File: config.mk
export PLATFORM = ihp-sg13g2
export DESIGN_NAME = fpadd_acc_seq
export DESIGN_NICKNAME = d
export VERILOG_FILES = /design/src/rtl/fpadd_pkg.sv /design/src/rtl/fpadd_in_fifo.sv /design/src/rtl/fpadd_acc_seq.sv
export SDC_FILE = /design/constraint.sdc
export NUM_CORES = 1
export LEC_CHECK = 0
export BUFFER_PORTS_ARGS = -buffer_cell sg13g2_buf_2
export CORE_ASPECT_RATIO = 0.8
export CORE_UTILIZATION = 61
export CTS_BUF_LIST = sg13g2_buf_16
export CTS_CLUSTER_SIZE = 5
export DETAILED_ROUTE_END_ITERATION = 6
export PLACE_DENSITY = 0.87
export SYNTH_ARGS = -nofsm -noshare
export SYNTH_HDL_FRONTEND = slang
export SYNTH_SLANG_ARGS = --single-unit
File: constraint.sdc
create_clock -name CLK -period 2.4 [get_ports CLK]
set_input_delay 0.12 -clock CLK [delete_from_list [all_inputs] [get_ports CLK]]
set_output_delay 0.12 -clock CLK [all_outputs]
set_load 0.01 [all_outputs]
File: src/rtl/fpadd_pkg.sv
// fpadd_pkg: shared constants and FSM encoding for the FP16 accumulate
// sequencer.
//   FP16_ZERO / FP16_ONE : FP16 bit patterns for 0.0 and 1.0
//   state_t              : 2-bit sequencer state encoding
package fpadd_pkg;

    localparam logic [15:0] FP16_ZERO = 16'h0000;
    localparam logic [15:0] FP16_ONE  = 16'h3C00;

    typedef enum logic [1:0] {
        ST_IDLE = 2'd0,
        ST_ACC  = 2'd1,
        ST_WAIT = 2'd2,
        ST_DONE = 2'd3
    } state_t;

endpackage

File: src/rtl/fpadd_in_fifo.sv
// fpadd_in_fifo: DEPTH x W synchronous first-word-fall-through FIFO.
// Ports:
//   CLK, RST      clock, asynchronous active-low reset
//   i_push/i_data write request and word (ignored while full)
//   i_pop         read request (ignored while empty)
//   o_data        word at the head, valid while !o_empty
//   o_full        DEPTH words stored
//   o_empty       no words stored
module fpadd_in_fifo #(
    parameter int DEPTH = 4,
    parameter int W     = 17
) (
    input  logic         CLK,
    input  logic         RST,
    input  logic         i_push,
    input  logic [W-1:0] i_data,
    input  logic         i_pop,
    output logic [W-1:0] o_data,
    output logic         o_full,
    output logic         o_empty
);

    localparam int AW = (DEPTH > 1) ? $clog2(DEPTH) : 1;

    logic [W-1:0]  r_mem [DEPTH];
    logic [AW-1:0] r_wr_ptr;
    logic [AW-1:0] r_rd_ptr;
    logic [AW:0]   r_count;
    logic          w_push;
    logic          w_pop;

    assign o_full  = (r_count == (AW+1)'(DEPTH));
    assign o_empty = (r_count == '0);
    assign w_push  = i_push && !o_full;
    assign w_pop   = i_pop && !o_empty;
    assign o_data  = r_mem[r_rd_ptr];

    // Storage has no reset; only the pointers and count define validity.
    always_ff @(posedge CLK) begin
        if (w_push) begin
            r_mem[r_wr_ptr] <= i_data;
        end
    end

    // Pointers wrap naturally because DEPTH is a power of two.
    always_ff @(posedge CLK or negedge RST) begin
        if (!RST) begin
            r_wr_ptr <= '0;
            r_rd_ptr <= '0;
            r_count  <= '0;
        end else begin
            if (w_push) begin
                r_wr_ptr <= r_wr_ptr + AW'(1);
            end
            if (w_pop) begin
                r_rd_ptr <= r_rd_ptr + AW'(1);
            end
            if (w_push && !w_pop) begin
                r_count <= r_count + (AW+1)'(1);
            end else if (!w_push && w_pop) begin
                r_count <= r_count - (AW+1)'(1);
            end
        end
    end

endmodule

File: src/rtl/fpadd_acc_seq.sv
// fpadd_acc_seq: sequences packets of FP16 elements through an external
// pipelined adder and presents one sum per packet.
// Ports:
//   CLK, RST                    clock, asynchronous active-low reset
//   in_valid/in_ready           element stream handshake
//   in_data/in_last             FP16 element, last-of-packet marker
//   add_a/add_b                 registered adder operands (sum, element)
//   add_out/add_ovf/add_sub     adder result and flags, LAT edges later
//   res_valid/res_ready         packet result handshake
//   res_data/res_ovf/res_sub    packet sum and sticky adder flags
//   res_count                   elements in packet, saturating
//   busy                        sequencer not idle
//
// state   | meaning
// --------+-----------------------------------------------------------
// IDLE    | waiting for the first element of a packet
// ACC     | waiting for the next element to issue to the adder
// WAIT    | adder in flight, LAT+1 cycles, operands held
// DONE    | result presented until accepted
module fpadd_acc_seq
    import fpadd_pkg::*;
#(
    parameter int DEPTH = 4,
    parameter int LAT   = 2,
    parameter int CNTW  = 8
) (
    input  logic            CLK,
    input  logic            RST,
    input  logic            in_valid,
    output logic            in_ready,
    input  logic [15:0]     in_data,
    input  logic            in_last,
    output logic [15:0]     add_a,
    output logic [15:0]     add_b,
    input  logic [15:0]     add_out,
    input  logic            add_ovf,
    input  logic            add_sub,
    output logic            res_valid,
    input  logic            res_ready,
    output logic [15:0]     res_data,
    output logic            res_ovf,
    output logic            res_sub,
    output logic [CNTW-1:0] res_count,
    output logic            busy
);

    localparam int WW = (LAT < 1) ? 1 : $clog2(LAT + 1);

    state_t          r_state;
    logic [15:0]     r_add_a;
    logic [15:0]     r_add_b;
    logic [15:0]     r_acc;
    logic            r_ovf;
    logic            r_sub;
    logic [CNTW-1:0] r_count;
    logic            r_res_valid;
    logic            r_busy;
    logic            r_last;
    logic [WW-1:0]   r_wait;

    logic [16:0]     w_fifo_data;
    logic            w_full;
    logic            w_empty;
    logic            w_pop;
    logic [15:0]     w_elem;
    logic            w_elem_last;

    assign in_ready    = !w_full;
    assign w_elem      = w_fifo_data[15:0];
    assign w_elem_last = w_fifo_data[16];
    // Only IDLE and ACC consume elements; DONE leaves the FIFO filling.
    assign w_pop       = !w_empty && ((r_state == ST_IDLE) || (r_state == ST_ACC));

    fpadd_in_fifo #(
        .DEPTH (DEPTH),
        .W     (17)
    ) u_fifo (
        .CLK     (CLK),
        .RST     (RST),
        .i_push  (in_valid),
        .i_data  ({in_last, in_data}),
        .i_pop   (w_pop),
        .o_data  (w_fifo_data),
        .o_full  (w_full),
        .o_empty (w_empty)
    );

    always_ff @(posedge CLK or negedge RST) begin
        if (!RST) begin
            r_state     <= ST_IDLE;
            r_add_a     <= FP16_ZERO;
            r_add_b     <= FP16_ZERO;
            r_acc       <= FP16_ZERO;
            r_ovf       <= 1'b0;
            r_sub       <= 1'b0;
            r_count     <= '0;
            r_res_valid <= 1'b0;
            r_busy      <= 1'b0;
            r_last      <= 1'b0;
            r_wait      <= '0;
        end else begin
            case (r_state)
                ST_IDLE: begin
                    if (!w_empty) begin
                        // First element seeds the sum directly, no adder pass.
                        r_acc   <= w_elem;
                        r_count <= CNTW'(1);
                        r_ovf   <= 1'b0;
                        r_sub   <= 1'b0;
                        r_busy  <= 1'b1;
                        if (w_elem_last) begin
                            r_state     <= ST_DONE;
                            r_res_valid <= 1'b1;
                        end else begin
                            r_state <= ST_ACC;
                        end
                    end
                end
                ST_ACC: begin
                    if (!w_empty) begin
                        r_add_a <= r_acc;
                        r_add_b <= w_elem;
                        r_last  <= w_elem_last;
                        if (r_count != {CNTW{1'b1}}) begin
                            r_count <= r_count + CNTW'(1);
                        end
                        r_wait  <= '0;
                        r_state <= ST_WAIT;
                    end
                end
                ST_WAIT: begin
                    // Final cycle: the adder result for the held operands is
                    // present on add_out.
                    if (r_wait == WW'(LAT)) begin
                        r_acc <= add_out;
                        r_ovf <= r_ovf | add_ovf;
                        r_sub <= r_sub | add_sub;
                        if (r_last) begin
                            r_state     <= ST_DONE;
                            r_res_valid <= 1'b1;
                        end else begin
                            r_state <= ST_ACC;
                        end
                    end else begin
                        r_wait <= r_wait + WW'(1);
                    end
                end
                ST_DONE: begin
                    if (res_ready) begin
                        r_res_valid <= 1'b0;
                        r_busy      <= 1'b0;
                        r_state     <= ST_IDLE;
                    end
                end
                default: begin
                    r_state     <= ST_IDLE;
                    r_res_valid <= 1'b0;
                    r_busy      <= 1'b0;
                end
            endcase
        end
    end

    assign add_a     = r_add_a;
    assign add_b     = r_add_b;
    assign res_valid = r_res_valid;
    assign res_data  = r_acc;
    assign res_ovf   = r_ovf;
    assign res_sub   = r_sub;
    assign res_count = r_count;
    assign busy      = r_busy;

endmodule

==> flow_summary.ini, run 1 <==
[run]
maxCapViolations = 0

[cells_and_area]
syn_to_final_growth_pct = 30.7
nNetsFinal = 718
final_cell_mix = 140 x dfrbpq_1, 110 x mux2_1, 102 x buf_2
fin_area_sq_um = 14900
antenna_cells = 0
regArea_sq_um = 6860
drive_gt1_frac = 0.237
n_fill_cell = 539
multi_input_area_sq_um = 3940
layout_commonest_cell = dfrbpq_1

[detailed_routing]
wl_per_cell_um = 34.2
ant_nets = 0
viasPerCell = 6.51
via_count = 4482
drc = 0
finalWirelength_um = 23600
dr.pass1.iters = 4
drt_iter0_drc = 390

[global_route]
grt_max_degree = 17
grt_use_metal4 = 0.00425
grt_usage = 0.111
use_metal2 = 0.295
grt_pass1_vias = 4642
overflow = 0
grt_busiest_layer = Metal2
metal3_usage = 0.165
antenna_found_initial = 0
grt_pass1_wl_um = 36300

[clocking]
clock_latency_ns = 0.29
cts_buffer_depth = 3
h-tree-depth = 5
path_clk_slew_ns = 0.02
cts_resized = 0
clock_sinks = 140
cts_buffers = 49
tritoncts = built
cts_setup_buffers = 0
ctsHoldBuffers = 0
root_buffer = buf_16

[sta]
slew_viol_final = 0
holdWs_ns = 0.0434
tns_ns = 0
setup_slack_ns = 0.691
rsz0062_at_grt = no
max-slew-margin-rel = 0.811
fmax_mhz = 585
finalHoldViolCount = 0
tightestPinTransition_ns = 0.473
final.setup_skew_ns = 0.0102
drv_fanout = 1
fin_crit_ns = 1.71
setup_viol = 0
period_share = 0.712

[logic_synthesis]
synth_xor_area_frac = 0.00635
synth_compound_area_frac = 0.0474
ys_ff_latch = 140
synth_flop_cell = dfrbpq_1
synth_top_area_cell = dfrbpq_1
netlist_top_cells_area = dfrbpq_1 60%, mux2_1 17%, mux4_1 5.7%, a22oi_1 2.0%, inv_1 1.4%
synthMuxAreaShare = 0.243
syn_area_sq_um = 11400
syn_avg_cell_area_sq_um = 25.2
synth_comb_area_leader = multiplexers
synthSimpleGateAreaFrac = 0.0473
yosysSeqAreaShare = 0.600
synthDistinctLibCells = 36
yosysTopAreaCellShare = 0.600
synth_cells = 453
ys_warn_count = 1

[setup_path]
cp.required_ns = 2.56
r2r_cells = 6
crit_slowest_cell = nor3_1
max_stage_delay_ns = 0.34
timing.rr.end = u_fifo.r_mem[0][9]
path_max_fanout = 8
crit_path_start_kind = flop
cp_common_cell = buf_1
cp-end-kind = flop
crit_type = reg2reg
rr_startpoint = u_fifo.r_count[0]
reg2reg_setup_slack_ns = 0.69
arrival_ns = 1.87
crit_path_cell_trace = buf_1 > nor2_1 > a21o_1 > nor3_1 > buf_1 > mux2_1

[floorplanning]
die_y_um = 157
die-area_sq_um = 29600
boundaryPins = 100
fp.dieW_um = 188
rows = 32
coreArea_sq_um = 18500
nWellTaps = 0
start_util = 0.619

[pwr]
powerDensity_nw_per_um2 = 815
ir_worst_vdd_v = 0.0117
power.leakage_nw = 387
p_total_w = 0.0122

[outcome]
violations = fanout limit
outcome = finished, violations left

[worst_hold_path]
holdPathEnd = res_sub
hold_depth = 3
hold_class = in2reg
hold_start = add_sub

[placed_design]
place_area_sq_um = 12700
io_buffer_count = 99
post-place-ws_ns = 0.778
gp_congestion = 0.544
post-dp-hpwl_um = 15300
## sequential cells by signal, indices dropped and copies added (netlist names)
| signal | count |
|---|---|
| res_count | 8 |
| r_last | 1 |
| u_fifo.r_count | 3 |
| res_ovf | 1 |
| r_wait | 2 |
| add_b | 16 |
| busy | 1 |
| res_valid | 1 |
| res_data | 16 |
| r_state | 2 |
| add_a | 16 |
| u_fifo.r_rd_ptr | 2 |
| u_fifo.r_wr_ptr | 2 |
| res_sub | 1 |
| u_fifo.r_mem | 68 |
## where the power goes
group	switching [W]	internal, W	total [W]
clock	0.00104	0.00297	0.00401
sequential	0.000553	0.00475	0.00530
combinational	0.00129	0.00159	0.00287
## how the worst max path moves through the flow
stage	startpoint	to	slack (ns)	cells after the start
after detailed placement	u_fifo.r_count[0]	u_fifo.r_mem[0][10]	0.78	6
final	u_fifo.r_count[0]	u_fifo.r_mem[0][9]	0.69	6
after floorplan	u_fifo.r_count[0]	res_data[10]	1.21	8
after global routing	u_fifo.r_count[0]	u_fifo.r_mem[0][9]	0.57	6
after global placement	r_state[1]	add_a[12]	0.88	6
after CTS	u_fifo.r_count[0]	u_fifo.r_mem[0][9]	0.69	6
## through the flow
stage	utilization	cells
floorplan	-	520
global placement	0.685	628
detailed placement	0.685	628
CTS	0.809	689
global route	0.809	689
finish	0.809	689
## synth_stat cells, types with 2 or more instances
| library cell | instances |
|---|---|
| inv_1 | 30 |
| nor2_1 | 15 |
| nand4_1 | 5 |
| a21oi_1 | 12 |
| mux2_2 | 7 |
| buf_4 | 5 |
| nor4_1 | 2 |
| buf_16 | 2 |
| o21ai_1 | 12 |
| nand2b_1 | 3 |
| buf_2 | 12 |
| nor3_1 | 5 |
| a221oi_1 | 3 |
| and3_1 | 2 |
| mux2_1 | 110 |
| mux4_1 | 17 |
| buf_8 | 6 |
| a21o_1 | 3 |
| nand2_1 | 10 |
| a22oi_1 | 21 |
| nand3_1 | 4 |
| buf_1 | 7 |
| and2_1 | 4 |
| xnor2_1 | 5 |
| dfrbpq_1 | 140 |
## worst max-delay path: cells and delay by family, from the launching register on
| kind | cells | cell delay (ns) |
|---|---|---|
| AND/OR/NAND/NOR | 2 | 0.50 |
| AO/OA/AOI/OAI | 1 | 0.17 |
| flip-flops | 1 | 0.18 |
| buffers and inverters | 2 | 0.49 |
| multiplexers | 1 | 0.23 |
## routing by layer
metal | share of wire | routed length, um
Metal3 | 0.43 | 10100
Metal5 | 0.00042 | 10
Metal4 | 0.044 | 1040
Metal2 | 0.53 | 12400
## cells by family after synthesis
group	count (synthesis)
AOI/OAI and AO/OA	52
xor gates and xnor gates	5
buffers and inverters	62
muxes	134
and+or+nand+nor	59
other	1
DFF	140
## final cells by class
| cell class | count | share of cell area |
|---|---|---|
| inverter | 30 | 0.0109 |
| sequential | 140 | 0.459 |
| clock inverter | 12 | 0.00437 |
| multi-input combinational | 250 | 0.264 |
| tie | 68 | 0.0330 |
| clock buffer | 49 | 0.149 |
| timing repair buffer | 140 | 0.0804 |
Note: power is estimated with default switching activity, not from simulation.
==> inputs of run 2 (changes only) <==
--- a/config.mk
+++ b/config.mk
@@ -7,11 +7,11 @@
 export LEC_CHECK = 0
 export BUFFER_PORTS_ARGS = -buffer_cell sg13g2_buf_2
 export CORE_ASPECT_RATIO = 0.8
-export CORE_UTILIZATION = 61
+export CORE_UTILIZATION = 51
 export CTS_BUF_LIST = sg13g2_buf_16
 export CTS_CLUSTER_SIZE = 5
 export DETAILED_ROUTE_END_ITERATION = 6
-export PLACE_DENSITY = 0.87
+export PLACE_DENSITY = 0.78
 export SYNTH_ARGS = -nofsm -noshare
 export SYNTH_HDL_FRONTEND = slang
 export SYNTH_SLANG_ARGS = --single-unit
==> constraint.sdc (replaced) <==
create_clock -name CLK -period 1.5 [get_ports CLK]
set_input_delay 0.075 -clock CLK [delete_from_list [all_inputs] [get_ports CLK]]
set_output_delay 0.075 -clock CLK [all_outputs]
set_load 0.01 [all_outputs]
==> flow_summary.ini, run 2 (synthesis results as in run 1) <==
[cells_and_area]
regArea_sq_um = 6860
n_fill_cell = 887
layout_commonest_cell = dfrbpq_1
drive_gt1_frac = 0.244
syn_to_final_growth_pct = 34.1
largest_reg_flops = 68
fin_area_sq_um = 15300
multi_input_area_sq_um = 3940
final_cell_mix = 140 x dfrbpq_1, 110 x mux2_1, 107 x buf_2
antenna_cells = 0
top_register = u_fifo.r_mem
nNetsFinal = 742

[detailed_routing]
drc = 0
ant_nets = 0
wl_per_cell_um = 31.1
viasPerCell = 6.11
drt_iter0_drc = 225
via_count = 4353
finalWirelength_um = 22200
dr.pass1.iters = 4

[clocking]
cts_buffers = 49
root_buffer = buf_16
cts_buffer_depth = 3
path_clk_slew_ns = 0.02
clock_latency_ns = 0.28
h-tree-depth = 5
cts_resized = 0
clock_sinks = 140
tritoncts = built
ctsHoldBuffers = 13
cts_setup_buffers = 0

[floorplanning]
fp.dieW_um = 202
rows = 35
die-area_sq_um = 34200
die_y_um = 169
start_util = 0.517
boundaryPins = 100
nWellTaps = 0
coreArea_sq_um = 22100

[pwr]
power.leakage_nw = 579
p_int_w = 0.0150
seqPwrFrac = 0.435
powerDensity_nw_per_um2 = 1270
power_switching_share = 0.227
combPwrFrac = 0.237
switching_power_w = 0.00442
p_clk_frac = 0.328
ir_worst_vdd_v = 0.0153

[setup_path]
rr_startpoint = u_fifo.r_count[1]
timing.rr.end = u_fifo.r_mem[0][7]
path_max_fanout = 8
r2r_cells = 6
crit_path_start_kind = flop
cp-end-kind = flop
reg2reg_setup_slack_ns = 0.12
cp-endpoint = u_fifo.r_mem[0][7]
cp-startpoint = u_fifo.r_count[1]
cp.required_ns = 1.66
crit_type = reg2reg
arrival_ns = 1.54

[sta]
finalHoldViolCount = 0
fmax_mhz = 724
rsz0062_at_grt = no
max-slew-margin-rel = 0.850
period_share = 0.921
slew_viol_final = 0
final.setup_skew_ns = 0.00625
holdWs_ns = 0.0230
setup_viol = 0
fin_crit_ns = 1.38
drv_fanout = 1
tns_ns = 0
tightestPinTransition_ns = 0.377

[global_route]
grt_pass1_vias = 4582
grt_busiest_layer = Metal2
grt_max_degree = 17
antenna_found_initial = 0
use_metal2 = 0.229
grt_pass1_wl_um = 34100
metal3_usage = 0.135
grt_usage = 0.0883
grt_use_metal4 = 0.000530
overflow = 0

[placed_design]
io_buffer_count = 99
gp_congestion = 0.522
place_area_sq_um = 12800
post-dp-hpwl_um = 15800

[run]
maxCapViolations = 0

[outcome]
violations = fanout limit
outcome = finished, violations left

[worst_hold_path]
hold_class = in2reg
[run 2: cell types whose count changed in the layout (fill, tap and decap cells not counted)]
| cell | previous run | this run |
|---|---|---|
| dlygate4sd3_1 | 0 | 14 |
| buf_2 | 102 | 107 |
| buf_8 | 0 | 4 |
| buf_4 | 0 | 2 |
| buf_1 | 38 | 37 |
[run 2: power by group through the flow]
stage | Combinational, W | Sequential, W | Clock [W]
finish | 0.00461 | 0.00846 | 0.00637
global route | 0.00499 | 0.00863 | 0.00659
CTS | 0.00463 | 0.00847 | 0.00639
detailed placement | 0.00455 | 0.00846 | 0
global placement | 0.00445 | 0.00839 | 0
floorplan | 0.00340 | 0.00823 | 0
[run 2: layout make-up]
type | count | share of cell area
flip-flops and latches | 140 | 0.447
tie cells | 68 | 0.0322
multi-input cells | 250 | 0.257
clock inverters | 12 | 0.00426
inverters | 30 | 0.0106
clock buffers | 49 | 0.145
repair buffers | 164 | 0.104
[run 2: worst min path at each step]
stage	depth (start not counted)	slack, ns	from	end
2_1_floorplan	0	0.17	RST	add_a[0]
3_3_place_gp	3	0.26	add_sub	res_sub
3_5_place_dp	3	0.28	add_ovf	res_ovf
4_1_cts	2	0.003	in_data[11]	u_fifo.r_mem[2][11]
5_1_grt	3	0.002	add_ovf	res_ovf
6_report	3	0.02	add_ovf	res_ovf
[run 2: through the flow]
stage	instances	utilization	worst slack, ns	total power (W)
2_1_floorplan	520	-	0.308	0.0116
3_3_place_gp	638	0.580	0.234	0.0128
3_5_place_dp	638	0.580	0.226	0.0130
4_1_cts	712	0.693	0.145	0.0195
5_1_grt	713	0.694	0.0507	0.0202
6_report	713	0.694	0.119	0.0194
[run 2: layer usage]
layer   wire [um]  vias up
Metal1          -     2206
Metal2      12100     2071
Metal3       9760       76
Metal4        373        0
Metal5          0        -
[run 2: worst max-delay path: stages (launching register included)]
cell	delay (ns)
dfrbpq_1	0.25
nor2_1	0.13
a21o_1	0.17
nor3_1	0.17
buf_2	0.21
buf_4	0.17
mux2_1	0.17
==> inputs of run 3 (changes only) <==
--- a/config.mk
+++ b/config.mk
@@ -7,11 +7,12 @@
 export LEC_CHECK = 0
 export BUFFER_PORTS_ARGS = -buffer_cell sg13g2_buf_2
 export CORE_ASPECT_RATIO = 0.8
-export CORE_UTILIZATION = 51
+export CORE_UTILIZATION = 45
 export CTS_BUF_LIST = sg13g2_buf_16
 export CTS_CLUSTER_SIZE = 5
 export DETAILED_ROUTE_END_ITERATION = 6
-export PLACE_DENSITY = 0.78
+export HOLD_SLACK_MARGIN = 0.15
+export PLACE_DENSITY = 0.7
 export SYNTH_ARGS = -nofsm -noshare
 export SYNTH_HDL_FRONTEND = slang
 export SYNTH_SLANG_ARGS = --single-unit
==> flow_summary.ini, run 3 (synthesis results as in run 1) <==
[outcome]
outcome = finished, violations left
violations = fanout limit

[global_route]
grt_pass1_vias = 4672
grt_usage = 0.0780
antenna_found_initial = 0
grt_pass1_wl_um = 33600
overflow = 0
grt_max_degree = 17

[clocking]
path_clk_slew_ns = 0.02
tritoncts = built
h-tree-depth = 5
cts_buffer_depth = 3
clock_latency_ns = 0.28
cts_setup_buffers = 0
clock_sinks = 140
ctsHoldBuffers = 38
cts_resized = 0
root_buffer = buf_16
cts_buffers = 49

[detailed_routing]
finalWirelength_um = 21700
viasPerCell = 5.85
via_count = 4313
dr.pass1.iters = 4
drt_iter0_drc = 233
wl_per_cell_um = 29.5
drc = 0
ant_nets = 0

[sta]
tightestPinTransition_ns = 0.347
drv_fanout = 1
finalHoldViolCount = 0
slew_viol_final = 0
setup_viol = 0
final.setup_skew_ns = 0.00823
tns_ns = 0
fmax_mhz = 733
period_share = 0.910
max-slew-margin-rel = 0.862
rsz0062_at_grt = no
fin_crit_ns = 1.36

[setup_path]
crit_path_cell_trace = nor2_1 > a21o_1 > nor3_1 > buf_1 > mux2_1
crit_slowest_cell = nor3_1
path_max_fanout = 7
cp-end-kind = flop
crit_path_start_kind = flop
cp.required_ns = 1.66
max_stage_delay_ns = 0.29
crit_type = reg2reg
arrival_ns = 1.52

[cells_and_area]
layout_commonest_cell = dfrbpq_1
final_cell_mix = 140 x dfrbpq_1, 114 x buf_2, 110 x mux2_1
top_register = u_fifo.r_mem
largest_reg_flops = 68
fin_area_sq_um = 15700
nNetsFinal = 766
drive_gt1_frac = 0.239
antenna_cells = 0
syn_to_final_growth_pct = 37.0

[pwr]
power.leakage_nw = 732
powerDensity_nw_per_um2 = 1240
ir_worst_vdd_v = 0.0143

[placed_design]
post-dp-hpwl_um = 15800
gp_congestion = 0.457
io_buffer_count = 99
place_area_sq_um = 12800

[floorplanning]
die_y_um = 178
boundaryPins = 100
die-area_sq_um = 37900
fp.dieW_um = 213
start_util = 0.460
coreArea_sq_um = 24800
nWellTaps = 0
rows = 37

[worst_hold_path]
hold_class = reg2reg

[run]
maxCapViolations = 0
[run 3: cell types whose count changed in the layout (fill, tap and decap cells not counted), sizes merged]
cell,before,now
dlygate4sd3,14,38
[run 3: final cells by class]
cell class | instances | area (sq um)
clock buffers | 49 | 2220
clock inverters | 12 | 65.3
fillers | 1100 | 9170
inverters | 30 | 163
multi-input cells | 250 | 3940
flip-flops and latches | 140 | 6860
tie cells | 68 | 494
repair buffers | 188 | 1920
[run 3: per-layer routing]
| metal | part of all wire | routed length, um | vias up | track usage |
|---|---|---|---|---|
| Metal5 | 0.0022 | 48 | - | 0 |
| Metal4 | 0.017 | 369 | 5 | 0.00154 |
| Metal3 | 0.46 | 9990 | 82 | 0.130 |
| Metal2 | 0.52 | 11300 | 1977 | 0.186 |
| Metal1 | - | - | 2249 | - |
[run 3: worst max-delay path, delay by kind of cell, from the launching register on]
family                 cells  cell delay [ns]
AO/OA/AOI/OAI              1             0.16
multiplexers               1             0.19
buffers and inverters      1             0.22
flip-flops                 1             0.25
AND/OR/NAND/NOR            2             0.42
[run 3: power by group]
| part | internal, W | switching, W |
|---|---|---|
| Sequential | 0.00760 | 0.000847 |
| Clock | 0.00475 | 0.00163 |
| Combinational | 0.00263 | 0.00190 |
| Total | 0.0150 | 0.00438 |
[run 3: stage by stage]
stage / cells / hold WS [ns] / utilization / worst slack, ns / power [W]
2_1_floorplan: 520 / 0.172 / - / 0.308 / 0.0116
6_report: 737 / 0.283 / 0.631 / 0.135 / 0.0194
5_1_grt: 737 / 0.300 / 0.631 / 0.0197 / 0.0202
3_5_place_dp: 638 / 0.265 / 0.514 / 0.137 / 0.0129
3_3_place_gp: 638 / 0.265 / 0.514 / 0.174 / 0.0128
4_1_cts: 737 / 0.283 / 0.631 / 0.127 / 0.0194
[run 3: path summary, 6_finish.rpt]
check / start / to / slack, ns / cells after the start
max: u_fifo.r_count[1] / u_fifo.r_mem[0][4] / 0.14 / 5
min: res_ovf / res_ovf / 0.28 / 2
max reg2reg: u_fifo.r_count[1] / u_fifo.r_mem[0][4] / 0.14 / 5
min reg2reg: res_ovf / res_ovf / 0.28 / 2
max in group asynchronous: RST / add_b[8] / 0.64 / 4
min in group asynchronous: RST / r_state[1] / 0.39 / 2
